**src/rtl/spi_pkg.sv**
```systemverilog
// Shared types and helpers for the SPI receive slave with CRC check.
package spi_pkg;

   typedef enum logic [1:0] {
      R_IDLE  = 2'd0,
      R_SHIFT = 2'd1,
      R_WAIT  = 2'd2
   } rx_state_t;

   typedef enum logic [1:0] {
      C_IDLE = 2'd0,
      C_RUN  = 2'd1,
      C_DONE = 2'd2
   } chk_state_t;

   localparam logic [3:0] DEFAULT_CRC4_POLY = 4'b0011;
   localparam logic [7:0] DEFAULT_CRC8_POLY = 8'h07;

   // Data is sampled on the rising sclk edge when CPOL and CPHA agree,
   // otherwise on the falling edge.
   function automatic bit sample_on_rise(input bit cpol, input bit cpha);
      return (cpol == cpha);
   endfunction

endpackage

```
**src/rtl/crc_div_serial.sv**
```systemverilog
// Iterative CRC long divider: one division step per clock over the
// payload bits, then a one-cycle done with the payload and remainder flag.
//
// state  | meaning
// C_IDLE | waiting for start
// C_RUN  | one XOR-subtract step per clock, bit W-1 down to CRC_W
// C_DONE | result visible for one cycle (done_o), may restart
module crc_div_serial
   import spi_pkg::*;
#(
   parameter int               W     = 12,
   parameter int               CRC_W = 4,
   parameter logic [CRC_W-1:0] POLY  = DEFAULT_CRC4_POLY
) (
   input  logic                 clk,
   input  logic                 rst,
   input  logic                 start_i,
   input  logic [W-1:0]         codeword_i,
   output logic                 done_o,
   output logic                 busy_o,
   output logic [W-CRC_W-1:0]   data_o,
   output logic                 crc_err_o
);

   localparam int             DATA_W = W - CRC_W;
   localparam int             IDX_W  = $clog2(W);
   localparam logic [W-1:0]   GEN_W  = W'({1'b1, POLY});

   chk_state_t         state_q, state_d;
   logic [W-1:0]       rem_q, rem_d;
   logic [W-1:0]       step_val;
   logic [IDX_W-1:0]   idx_q, idx_d;
   logic [DATA_W-1:0]  cap_q, cap_d;
   logic [DATA_W-1:0]  data_q, data_d;
   logic               crc_err_q, crc_err_d;

   // One division step: subtract the generator aligned under bit idx when that bit is set.
   always_comb begin
      step_val = rem_q;
      if (rem_q[idx_q]) begin
         step_val = rem_q ^ (GEN_W << (idx_q - IDX_W'(CRC_W)));
      end
   end

   // Checker sequencing; results are latched on the last step so they
   // appear together with done.
   always_comb begin
      state_d   = state_q;
      rem_d     = rem_q;
      idx_d     = idx_q;
      cap_d     = cap_q;
      data_d    = data_q;
      crc_err_d = crc_err_q;
      case (state_q)
         C_IDLE, C_DONE: begin
            state_d = C_IDLE;
            if (start_i) begin
               rem_d   = codeword_i;
               cap_d   = codeword_i[W-1:CRC_W];
               idx_d   = IDX_W'(W - 1);
               state_d = C_RUN;
            end
         end
         C_RUN: begin
            rem_d = step_val;
            idx_d = idx_q - IDX_W'(1);
            if (idx_q == IDX_W'(CRC_W)) begin
               state_d   = C_DONE;
               data_d    = cap_q;
               crc_err_d = |step_val[CRC_W-1:0];
            end
         end
         default: state_d = C_IDLE;
      endcase
   end

   // State and datapath registers.
   always_ff @(posedge clk) begin
      if (rst) begin
         state_q   <= C_IDLE;
         rem_q     <= '0;
         idx_q     <= '0;
         cap_q     <= '0;
         data_q    <= '0;
         crc_err_q <= 1'b0;
      end else begin
         state_q   <= state_d;
         rem_q     <= rem_d;
         idx_q     <= idx_d;
         cap_q     <= cap_d;
         data_q    <= data_d;
         crc_err_q <= crc_err_d;
      end
   end

   assign done_o    = (state_q == C_DONE);
   assign busy_o    = (state_q != C_IDLE);
   assign data_o    = data_q;
   assign crc_err_o = crc_err_q;

   // The receive side must never hand over a codeword while a division is running.
   a_no_start_in_run: assert property (@(posedge clk) disable iff (rst)
      !(start_i && state_q == C_RUN));

endmodule

```
**src/rtl/spi_slave_crc_rx.sv**
```systemverilog
// Oversampling SPI receive slave: collects DATA_W+CRC_W bit codewords and
// hands each one to a serial CRC checker while the next frame streams in.
//
// state   | meaning
// R_IDLE  | cs inactive, waiting for cs low
// R_SHIFT | collecting codeword bits on sample edges
// R_WAIT  | full codeword taken, ignoring sclk until cs rises
module spi_slave_crc_rx
   import spi_pkg::*;
#(
   parameter int               DATA_W    = 8,
   parameter int               CRC_W     = 4,
   parameter logic [CRC_W-1:0] POLY      = DEFAULT_CRC4_POLY,
   parameter bit               CPOL      = 1'b0,
   parameter bit               CPHA      = 1'b1,
   parameter bit               LSB_FIRST = 1'b1
) (
   input  logic              clk,
   input  logic              rst,
   input  logic              sclk,
   input  logic              cs,
   input  logic              mosi,
   output logic [DATA_W-1:0] data,
   output logic              valid,
   output logic              crc_err,
   output logic              frame_err,
   output logic              busy
);

   localparam int W           = DATA_W + CRC_W;
   localparam int CNT_W       = $clog2(W);
   localparam bit SAMPLE_RISE = sample_on_rise(CPOL, CPHA);

   logic [1:0]       sclk_sync_q, cs_sync_q, mosi_sync_q;
   logic             sclk_prev_q;
   logic             sclk_s, cs_s, mosi_s, sample_edge;

   rx_state_t        rx_state_q, rx_state_d;
   logic [CNT_W-1:0] cnt_q, cnt_d, wr_idx;
   logic [W-1:0]     shift_q, shift_d;
   logic             start, frame_err_q, frame_err_d;
   logic             chk_busy;

   // Two-flop synchronisers plus one extra sclk stage for edge detection.
   // Reset values match the idle bus so leaving reset does not fake an edge.
   always_ff @(posedge clk) begin
      if (rst) begin
         sclk_sync_q <= {2{CPOL}};
         cs_sync_q   <= 2'b11;
         mosi_sync_q <= 2'b00;
         sclk_prev_q <= CPOL;
      end else begin
         sclk_sync_q <= {sclk_sync_q[0], sclk};
         cs_sync_q   <= {cs_sync_q[0], cs};
         mosi_sync_q <= {mosi_sync_q[0], mosi};
         sclk_prev_q <= sclk_sync_q[1];
      end
   end

   assign sclk_s      = sclk_sync_q[1];
   assign cs_s        = cs_sync_q[1];
   assign mosi_s      = mosi_sync_q[1];
   assign sample_edge = SAMPLE_RISE ? (sclk_s & ~sclk_prev_q) : (~sclk_s & sclk_prev_q);

   // Receive sequencing; the W-th bit is merged combinationally so the
   // checker is loaded in the same cycle that bit is sampled.
   always_comb begin
      rx_state_d  = rx_state_q;
      cnt_d       = cnt_q;
      shift_d     = shift_q;
      start       = 1'b0;
      frame_err_d = 1'b0;
      wr_idx      = LSB_FIRST ? cnt_q : (CNT_W'(W - 1) - cnt_q);
      case (rx_state_q)
         R_IDLE: begin
            if (!cs_s) begin
               rx_state_d = R_SHIFT;
               cnt_d      = '0;
               shift_d    = '0;
            end
         end
         R_SHIFT: begin
            if (cs_s) begin
               frame_err_d = 1'b1;
               cnt_d       = '0;
               rx_state_d  = R_IDLE;
            end else if (sample_edge) begin
               shift_d[wr_idx] = mosi_s;
               cnt_d           = cnt_q + CNT_W'(1);
               if (cnt_q == CNT_W'(W - 1)) begin
                  start      = 1'b1;
                  rx_state_d = R_WAIT;
               end
            end
         end
         R_WAIT: begin
            if (cs_s) begin
               rx_state_d = R_IDLE;
            end
         end
         default: rx_state_d = R_IDLE;
      endcase
   end

   // Receive state, bit counter, shift register and frame error pulse.
   always_ff @(posedge clk) begin
      if (rst) begin
         rx_state_q  <= R_IDLE;
         cnt_q       <= '0;
         shift_q     <= '0;
         frame_err_q <= 1'b0;
      end else begin
         rx_state_q  <= rx_state_d;
         cnt_q       <= cnt_d;
         shift_q     <= shift_d;
         frame_err_q <= frame_err_d;
      end
   end

   crc_div_serial #(
      .W     (W),
      .CRC_W (CRC_W),
      .POLY  (POLY)
   ) u_crc_div (
      .clk        (clk),
      .rst        (rst),
      .start_i    (start),
      .codeword_i (shift_d),
      .done_o     (valid),
      .busy_o     (chk_busy),
      .data_o     (data),
      .crc_err_o  (crc_err)
   );

   assign frame_err = frame_err_q;
   assign busy      = (rx_state_q != R_IDLE) | chk_busy;

endmodule

```
**config.mk**
```make
export PLATFORM = ihp-sg13g2
export DESIGN_NAME = spi_slave_crc_rx
export DESIGN_NICKNAME = d
export VERILOG_FILES = /design/src/rtl/spi_pkg.sv /design/src/rtl/crc_div_serial.sv /design/src/rtl/spi_slave_crc_rx.sv
export SDC_FILE = /design/constraint.sdc
export NUM_CORES = 1
export LEC_CHECK = 0
export BUFFER_PORTS_ARGS = -buffer_cell sg13g2_buf_4
export CAP_MARGIN = 20
export CORE_MARGIN = 20
export CORE_UTILIZATION = 60
export CTS_CLUSTER_DIAMETER = 30
export DETAILED_ROUTE_END_ITERATION = 12
export GPL_ROUTABILITY_DRIVEN = 0
export PLACE_DENSITY = 0.8
export SKIP_LAST_GASP = 1
export SLEW_MARGIN = 25
export SYNTH_ARGS = -nofsm -noshare
export SYNTH_HDL_FRONTEND = slang
export SYNTH_SLANG_ARGS = --single-unit
export TNS_END_PERCENT = 10
```
**constraint.sdc**
```tcl
create_clock -name clk -period 2.1 [get_ports clk]
set_clock_uncertainty 0.1 [all_clocks]
set_input_delay 0.21 -clock clk [delete_from_list [all_inputs] [get_ports clk]]
set_output_delay 0.21 -clock clk [all_outputs]
set_load 0.005 [all_outputs]
```
# Yosys cells after proc, flatten, opt, wreduce, memory -nomap -nowiden
# Index checks and enable logic that the tools add are counted.
# word_totals
output_inout_bits,12
in_bits,5
reg_bits,61
wordCells,88
# op_classes
n_mux,32
bitwise_logic,5
add_sub_neg,3
eq_ne,13
magnitude_cmp,3
shifts,1
reduce_logical,16
# op_table
op,n
2-to-1 mux 12 bit,5
case mux 12 bit (2 select lines),2
2-to-1 mux 4 bit,4
case mux 4 bit (2 select lines),2
bitwise mux 12 bit,1
2-to-1 mux 2 bit,6
left shift 5 x 4 -> 12 bit (first input constant),1
XOR 12 bit,1
< comparator 4 x 5 -> 1 bit (second input constant),2
2-to-1 mux 1 bit,8
nonzero test 2 bit,4
inequality test 2 bit (second input constant),3
inequality test 3 bit (second input constant),2
case mux 2 bit (3 select lines),1
AND reduction 2 bit,3
AND reduction 3 bit,2
adder 4 x 1 -> 4 bit (second input constant),1
binary-select mux 1 bit (select 4 bit),1
demux 1 bit (select 4 bit),1
== test 2 x 1 -> 1 bit (second input constant),2
== test 2 bit (second input constant),2
== test 4 x 3 -> 1 bit (second input constant),1
== test 4 bit (second input constant),1
greater-or-equal comparator 4 x 1 -> 1 bit (second input constant),1
12 further kinds,16

# Longest topological paths before layout
# Gate-level depths: netlist of run 1.
# depth
ltp_word,10
ltp_mapped,9
mapped_depth_nobuf,6

# Hierarchy
# A second synthesis of run 1 with hierarchy kept.
# hier_totals
cells_unflattened,415
hier_area_um2,6578.5
# modules_own_cells
mod,area_each_um2,cells_each,seq_area_each_um2,instances
crc_div_serial,3782.6,242,1714.6,1
spi_slave_crc_rx,2795.9,173,1273.7,1

# Worst setup path after synthesis of run 1
# No wires, ideal clock.
# synth_timing
path_type,flip-flop to flip-flop
start,register cnt_q[3]
end,register u_crc_div.rem_q[6]
slack_ps,643
synth_period_minus_slack_ps,1457
setup_time_ps,138
arrival_ps,1219
stages_incl_launch_ff,7
path_buffers,0
required_time_ps,1862
cell_sequence,dfrbpq_1 nor2b_2 nand4_1 o21ai_1 o21ai_1 a21o_1 a221oi_1
# synth_via
elab_chain_len,10
word_cells_on_any_way,18
cone_classes,2 x order compare; 2 x eq/ne; 12 x mux; 2 x reduce/logical
# synth_lines
item,line_no,source
from (decl),spi_slave_crc_rx.sv:39,"logic [CNT_W-1:0] cnt_q, cnt_d, wr_idx;"
from (signal assigned),spi_slave_crc_rx.sv:114,cnt_q <= cnt_d;
< comparator 4 x 5 -> 1 bit (not written as such) / greater-or-equal comparator 4 x 1 -> 1 bit (equally long branches),spi_slave_crc_rx.sv:88,shift_d[wr_idx] = mosi_s;
logical AND 1 bit (not written as such),spi_slave_crc_rx.sv:88,
2-to-1 mux 1 bit (not written as such),spi_slave_crc_rx.sv:88,
demux 1 bit (select 4 bit),spi_slave_crc_rx.sv:88,
bitwise mux 12 bit,spi_slave_crc_rx.sv:88,
2-to-1 mux 12 bit,spi_slave_crc_rx.sv:87,end else if (sample_edge) begin
2-to-1 mux 12 bit,spi_slave_crc_rx.sv:83,if (cs_s) begin
case mux 12 bit (2 select lines),spi_slave_crc_rx.sv:74,case (rx_state_q)
2-to-1 mux 12 bit,crc_div_serial.sv:57,if (start_i) begin
case mux 12 bit (2 select lines),crc_div_serial.sv:54,case (state_q)
to (signal assigned),crc_div_serial.sv:88,rem_q <= rem_d;
to (decl),crc_div_serial.sv:30,"logic [W-1:0] rem_q, rem_d;"
# Several ways; a longest one is shown, not always the timed one. The select of a mux whose other input is x is not followed.
# A chain may end at the register's enable or synchronous reset.

# Final worst setup path of run 1
# layout_timing
start,register u_crc_div.idx_q[0]
end,register u_crc_div.rem_q[6]
# layout_via
elab_chain_len,5
word_cells_on_any_way,9
cone_classes,1 x add/sub; 1 x eq/ne; 1 x shift; 4 x mux; 1 x bitwise; 1 x reduce/logical
# layout_lines
item,line_no,source
from (decl),crc_div_serial.sv:32,"logic [IDX_W-1:0] idx_q, idx_d;"
from (signal assigned),crc_div_serial.sv:89,idx_q <= idx_d;
subtractor 4 x 3 -> 4 bit,crc_div_serial.sv:41,step_val = rem_q ^ (GEN_W << (idx_q - IDX_W'(CRC_W)));
left shift 5 x 4 -> 12 bit,crc_div_serial.sv:41,
XOR 12 bit,crc_div_serial.sv:41,
2-to-1 mux 12 bit,crc_div_serial.sv:40,if (rem_q[idx_q]) begin
case mux 12 bit (2 select lines),crc_div_serial.sv:54,
# Several ways; a longest one is shown, not always the timed one. The select of a mux whose other input is x is not followed.

==> results of run 1 <==
[sequential cells by signal (all words and copies together), names as in the netlist]
name	flops
sclk_prev_q	1
u_crc_div.rem_q	12
cnt_q	4
u_crc_div.idx_q	4
sclk_sync_q	2
u_crc_div.state_q	2
rx_state_q	2
u_crc_div.crc_err_o	1
u_crc_div.cap_q	8
mosi_sync_q	2
u_crc_div.data_o	8
cs_sync_q	2
frame_err	1
shift_q	11
[cells in the final DEF, fill, tap and decap left out, drive strengths merged, types with 10 or more instances in the layout]
| cell | netlist | layout |
|---|---|---|
| tiehi | 1 | 60 |
| nor2b | 21 | 21 |
| nand3 | 13 | 13 |
| nand2b | 18 | 18 |
| and2 | 10 | 10 |
| nor3 | 13 | 13 |
| o21ai | 31 | 31 |
| buf | 21 | 62 |
| a21oi | 39 | 39 |
| nor4 | 12 | 12 |
| nand2 | 37 | 37 |
| nor2 | 35 | 35 |
| dfrbpq | 60 | 60 |
| inv | 16 | 20 |
[cell type report]
class / instances / area, µm² / share of cell area
Sequential cell: 60 / 2940 / 0.408
Multi-Input combinational cell: 294 / 2820 / 0.391
Timing Repair Buffer: 49 / 510 / 0.0708
Tie cell: 60 / 435 / 0.0605
Clock buffer: 17 / 392 / 0.0544
Inverter: 16 / 87.1 / 0.0121
Clock inverter: 4 / 21.8 / 0.00302
[final timing paths]
kind,slack [ps],end
worst min register to register,160,sclk_sync_q[1]
worst min-delay path,160,sclk_sync_q[1]
worst max register to register,290,u_crc_div.rem_q[6]
worst max-delay path,290,u_crc_div.rem_q[6]
[cells by family after synthesis]
group	after synthesis	synth area share
simple gates	191	0.286
compound gates	93	0.154
flops	60	0.489
buf+inv	37	0.0419
mux	8	0.0241
xor+xnor	2	0.00483
other cells	1	0.00121
[stage by stage]
step | utilization | area, µm² | instances | hold WS (ps) | power, mW
finish | 0.763 | 7200 | 500 | 159 | 2.52
global route | 0.763 | 7200 | 500 | 169 | 2.59
CTS | 0.763 | 7200 | 500 | 160 | 2.53
detailed placement | 0.713 | 6720 | 475 | 152 | 1.62
global placement | 0.713 | 6720 | 475 | 148 | 1.62
floorplan | - | 6440 | 451 | 146 | 1.60
[power by group]
part / internal (mW) / switching, mW
clock: 0.578 / 0.327
sequential: 1.55 / 0.00261
combinational: 0.0206 / 0.0395
[routing by layer]
| layer | track usage | vias to the layer above | share of wire |
|---|---|---|---|
| Metal1 | - | 1577 | - |
| Metal2 | 0.211 | 1358 | 0.48 |
| Metal3 | 0.135 | 128 | 0.45 |
| Metal4 | 0.00119 | 0 | 0.066 |
| Metal5 | 0 | - | 0 |
[repair_timing]
| item | in CTS | in global routing |
|---|---|---|
| hold buffers | 4 | 0 |
| endpoints found under the hold margin | 6 | 0 |
| setup buffers | 0 | 0 |
==> run_results.csv, run 1 <==
group,metric,value,unit
worst_hold_path,worstHoldPathCells,1,
pwr,power.leakage,175,nW
global_route,grt-ovfl-total,0,
sta,worst_pin_slew,417,ps
synth,synth_top_area_cell,"dfrbpq_1",
setup_path,endpoint_kind,"flop",
setup_path,path_buf_inv,1,
setup_path,worstPathArrival,1900,ps
clocking,clk_pin_slew,30,ps
route,wl_metal3,5150,µm
floorplan,coreArea,9430,µm²
sta,fmax,551,MHz
route,drtPass1Iterations,4,
route,post_drt_wl_per_cell,22.9,µm
setup_path,crit_type,"flop to flop",
worst_hold_path,min_from,"sclk_sync_q[0]",
clocking,htreeDepth,4,
setup_path,path_cells,"buf_1 -> mux2_1 -> a22oi_1 -> a221oi_1 -> o21ai_1 -> a21o_1 -> a221oi_1",
floorplan,tap_cells,0,
synth,syn_avg_cell_area,15.3,µm²
place,dp_slack,327,ps
clocking,root_buffer,"buf_4",
worst_hold_path,holdCritPathClass,"flop to flop",
clocking,cts.repair.resized,0,
route,drc,0,
setup_path,crit_cells,7,
route,via_per_inst,6.13,
synth,synth_ff_type,"dfrbpq_1",
global_route,grt_first_pass_wirelength,18800,µm
clocking,cts_made_buffers,17,
floorplan,die_area,19600,µm²
route,drt_iter0_markers,296,
clocking,cts_tree,"built",
route,drt-metal2-wl,5550,µm
synth,synth.most_common_cell,"dfrbpq_1",
route,postRouteWirelength,11500,µm
setup_path,cp-startpoint,"u_crc_div.idx_q[0]",
synth,ys_ff_latch,60,
setup_path,cp_data_required_time,2190,ps
synth,seq_area_frac_synth,0.489,
global_route,grt_pass1_vias,3086,
layout,drive_gt1_frac,0.0740,
sta,fin_ws,285,ps
run_status,status,"finished, violations left",
sta,maxSlewHeadroom,0.834,
synth,netlist_instances,392,
global_route,grt_util_all_layers,0.0846,
layout,diodes,0,
sta,period_needed,1810,ps
setup_path,slowest_delay,310,ps
setup_path,cpMaxStageDelayCell,"a221oi_1",
flow_run,cap_viol_max_count,0,
sta,drv_fanout,1,
place,port_buffers,16,
clocking,clock_latency,330,ps
floorplan,die_width,140,µm
sta,slew_viol_final,0,
run_status,violations,"fanout limit",
setup_path,worstPathMaxFanout,8,
synth,synth_area_leaders,"dfrbpq_1 49%, a21oi_1 5.9%, o21ai_1 4.7%",
synth,synth_top_area_share,0.489,
setup_path,rr_worst_depth,7,
floorplan,io_pins,17,
global_route,grt_max_degree,17,
layout,fillers,432,
floorplan,initial_core_util,0.638,
synth,synth.distinct_cells,29,
route,wl_metal4,756,µm
layout,nets,503,
route,via_count,3063,
setup_path,r2r_start,"u_crc_div.idx_q[0]",
place,hpwl,8740,µm
synth,synth_commonest_cells,"60 x dfrbpq_1, 39 x a21oi_1, 37 x nand2_1, 35 x nor2_1, 31 x o21ai_1",
route,antenna_left,0,
floorplan,rows,25,
sta,finalSetupViolations,0,
global_route,antenna_found_initial,0,
synth,yosysWarnings,1,
sta,hold_viol_final,0,
clocking,cts_sinks,60,
sta,rsz0062_at_grt,"false",
setup_path,cp_top_family,"compound AO/OA/AOI/OAI gates",
setup_path,cpMostUsedCell,"a221oi_1",
clocking,clock_path_buffers,2,
layout,area_growth,19.7,%
floorplan,fp.dieH,140,µm
setup_path,startpoint_type,"flop",
synth,synth_area,6020,µm²
pwr,power_density,349,nW/µm²
sta,finalCritPeriodShare,0.864,
sta,finalSetupTns,0,ps
pwr,ir_drop,2440,µV
No activity file was read; power rests on OpenSTA's default activity.
==> run 2: changes to the inputs <==
--- a/config.mk
+++ b/config.mk
@@ -8,11 +8,11 @@
 export BUFFER_PORTS_ARGS = -buffer_cell sg13g2_buf_4
 export CAP_MARGIN = 20
 export CORE_MARGIN = 20
-export CORE_UTILIZATION = 60
+export CORE_UTILIZATION = 55
 export CTS_CLUSTER_DIAMETER = 30
 export DETAILED_ROUTE_END_ITERATION = 12
 export GPL_ROUTABILITY_DRIVEN = 0
-export PLACE_DENSITY = 0.8
+export PLACE_DENSITY = 0.77
 export SKIP_LAST_GASP = 1
 export SLEW_MARGIN = 25
 export SYNTH_ARGS = -nofsm -noshare
==> constraint.sdc (replaced) <==
create_clock -name clk -period 1.6 [get_ports clk]
set_clock_uncertainty 0.1 [all_clocks]
set_input_delay 0.16 -clock clk [delete_from_list [all_inputs] [get_ports clk]]
set_output_delay 0.16 -clock clk [all_outputs]
set_load 0.005 [all_outputs]
==> run 2 against run 1 <==
The run ends with fanout limit, setup timing unresolved. Register-to-register slack got worse by 290 ps. Power rose by 31%. Cell area rose by 1.9%. Count of clock-buffer cells in the layout did not move. Worst setup slack got worse by 290 ps. Largest power group unchanged.
==> run_results.csv, run 2 (same netlist as run 1, synthesis figures left out) <==
group,metric,value,unit
run_status,status,"finished, violations left",
run_status,violations,"fanout limit, setup timing",
pwr,power.leakage,218,nW
setup_path,worstPathMaxFanout,8,
route,drt_iter0_markers,247,
setup_path,path_cells,"buf_1 -> nor2_1 -> a22oi_1 -> a221oi_1 -> buf_1 -> nor2_1 -> or4_1 -> and4_1",
floorplan,rows,26,
pwr,finalPower,3.31,mW
place,dp_slack,14.2,ps
layout,final_cell_mix,"60 x dfrbpq_1, 60 x tiehi, 44 x buf_1",
route,via_per_inst,5.96,
layout,drive_gt1_frac,0.0754,
floorplan,die_area,20900,µm²
clocking,root_buffer,"buf_4",
setup_path,crit_type,"flop to flop",
layout,final_area,7340,µm²
clocking,htreeDepth,4,
route,antenna_left,0,
route,drc,0,
place,dp_cells,492,
setup_path,cpMaxStageDelayCell,"a221oi_1",
layout,fin_util,0.717,
setup_path,slowest_delay,220,ps
pwr,ir_drop,6320,µV
clocking,clk_pin_slew,30,ps
setup_path,worstPathArrival,1720,ps
route,post_drt_wl_per_cell,22.3,µm
floorplan,io_pins,17,
global_route,grt_util_all_layers,0.0806,
layout,area_growth,22.0,%
sta,finalSetupTns,-15.8,ps
sta,slew_viol_final,0,
setup_path,cp_data_required_time,1710,ps
sta,fin_ws,-8.11,ps
setup_path,cp_top_family,"simple AND/OR/NAND/NOR gates",
sta,finalCritPeriodShare,1.01,
place,placed_area,6850,µm²
clocking,cts_tree,"built",
layout,nets,520,
sta,worst_pin_slew,351,ps
sta,finalSetupViolations,2,
sta,hold_viol_final,0,
setup_path,endpoint_kind,"flop",
global_route,grt_pass1_vias,3216,
sta,fmax,622,MHz
setup_path,path_buf_inv,2,
floorplan,coreArea,10200,µm²
sta,maxSlewHeadroom,0.860,
clocking,cts_sinks,60,
layout,diodes,0,
floorplan,initial_core_util,0.588,
route,postRouteWirelength,11500,µm
layout,top_regs,"u_crc_div.rem_q: 12 flops, shift_q: 11 flops",
layout,largest_reg_flops,12,
sta,period_needed,1610,ps
global_route,grt_first_pass_wirelength,19400,µm
sta,worst_hold_slack,167,ps
worst_hold_path,holdCritPathClass,"flop to flop",
place,hpwl,8920,µm
flow_run,cap_viol_max_count,0,
clocking,clock_path_buffers,2,
global_route,antenna_found_initial,0,
sta,rsz0062_at_grt,"true",
floorplan,die_width,145,µm
floorplan,tap_cells,0,
clocking,cts_setup_buffers,0,
route,via_count,3083,
clocking,cts_made_buffers,17,
sta,drv_fanout,1,
pwr,power_density,450,nW/µm²
place,port_buffers,16,
clocking,clock_latency,330,ps
floorplan,fp.dieH,145,µm
route,drtPass1Iterations,4,
setup_path,startpoint_type,"flop",
global_route,grt_max_degree,17,
layout,final_cells,517,
global_route,grt-ovfl-total,0,
layout,regMostFlops,"u_crc_div.rem_q",
==> run 2: final cells by class <==
cell class | count | area [µm²]
multi-input cells | 294 | 2830
fillers | 488 | 2900
inverters | 16 | 87.1
repair buffers | 66 | 640
tie cells | 60 | 435
flip-flops and latches | 60 | 2940
clock buffers | 17 | 392
clock inverters | 4 | 21.8
==> run 2: report_power, final <==
group | internal, mW | switching, mW
logic | 0.0276 | 0.0516
registers | 2.03 | 0.00353
clock network | 0.759 | 0.431
total | 2.82 | 0.486
==> run 2: worst paths after layout <==
path / from / end / slack (ps) / cells past startpoint
worst max-delay path: u_crc_div.idx_q[0] / u_crc_div.rem_q[8] / -8 / 8
worst min register to register: sclk_sync_q[0] / sclk_sync_q[1] / 170 / 1
worst min-delay path: sclk_sync_q[0] / sclk_sync_q[1] / 170 / 1
worst max register to register: u_crc_div.idx_q[0] / u_crc_div.rem_q[8] / -8 / 8
==> run 2: metal layers <==
layer   GRT usage  wire length [µm]  up-vias
Metal1          -                 -     1609
Metal2      0.200              5600     1361
Metal3      0.129              5230      105
Metal4    0.00218               642        8
Metal5          0                65        -
==> run 2: repair_timing <==
action / CTS / global route
setup endpoints to repair: 0 / 21
gates resized for setup: 0 / 1
endpoints found under the hold margin: 6 / 0
hold buffers: 4 / 0
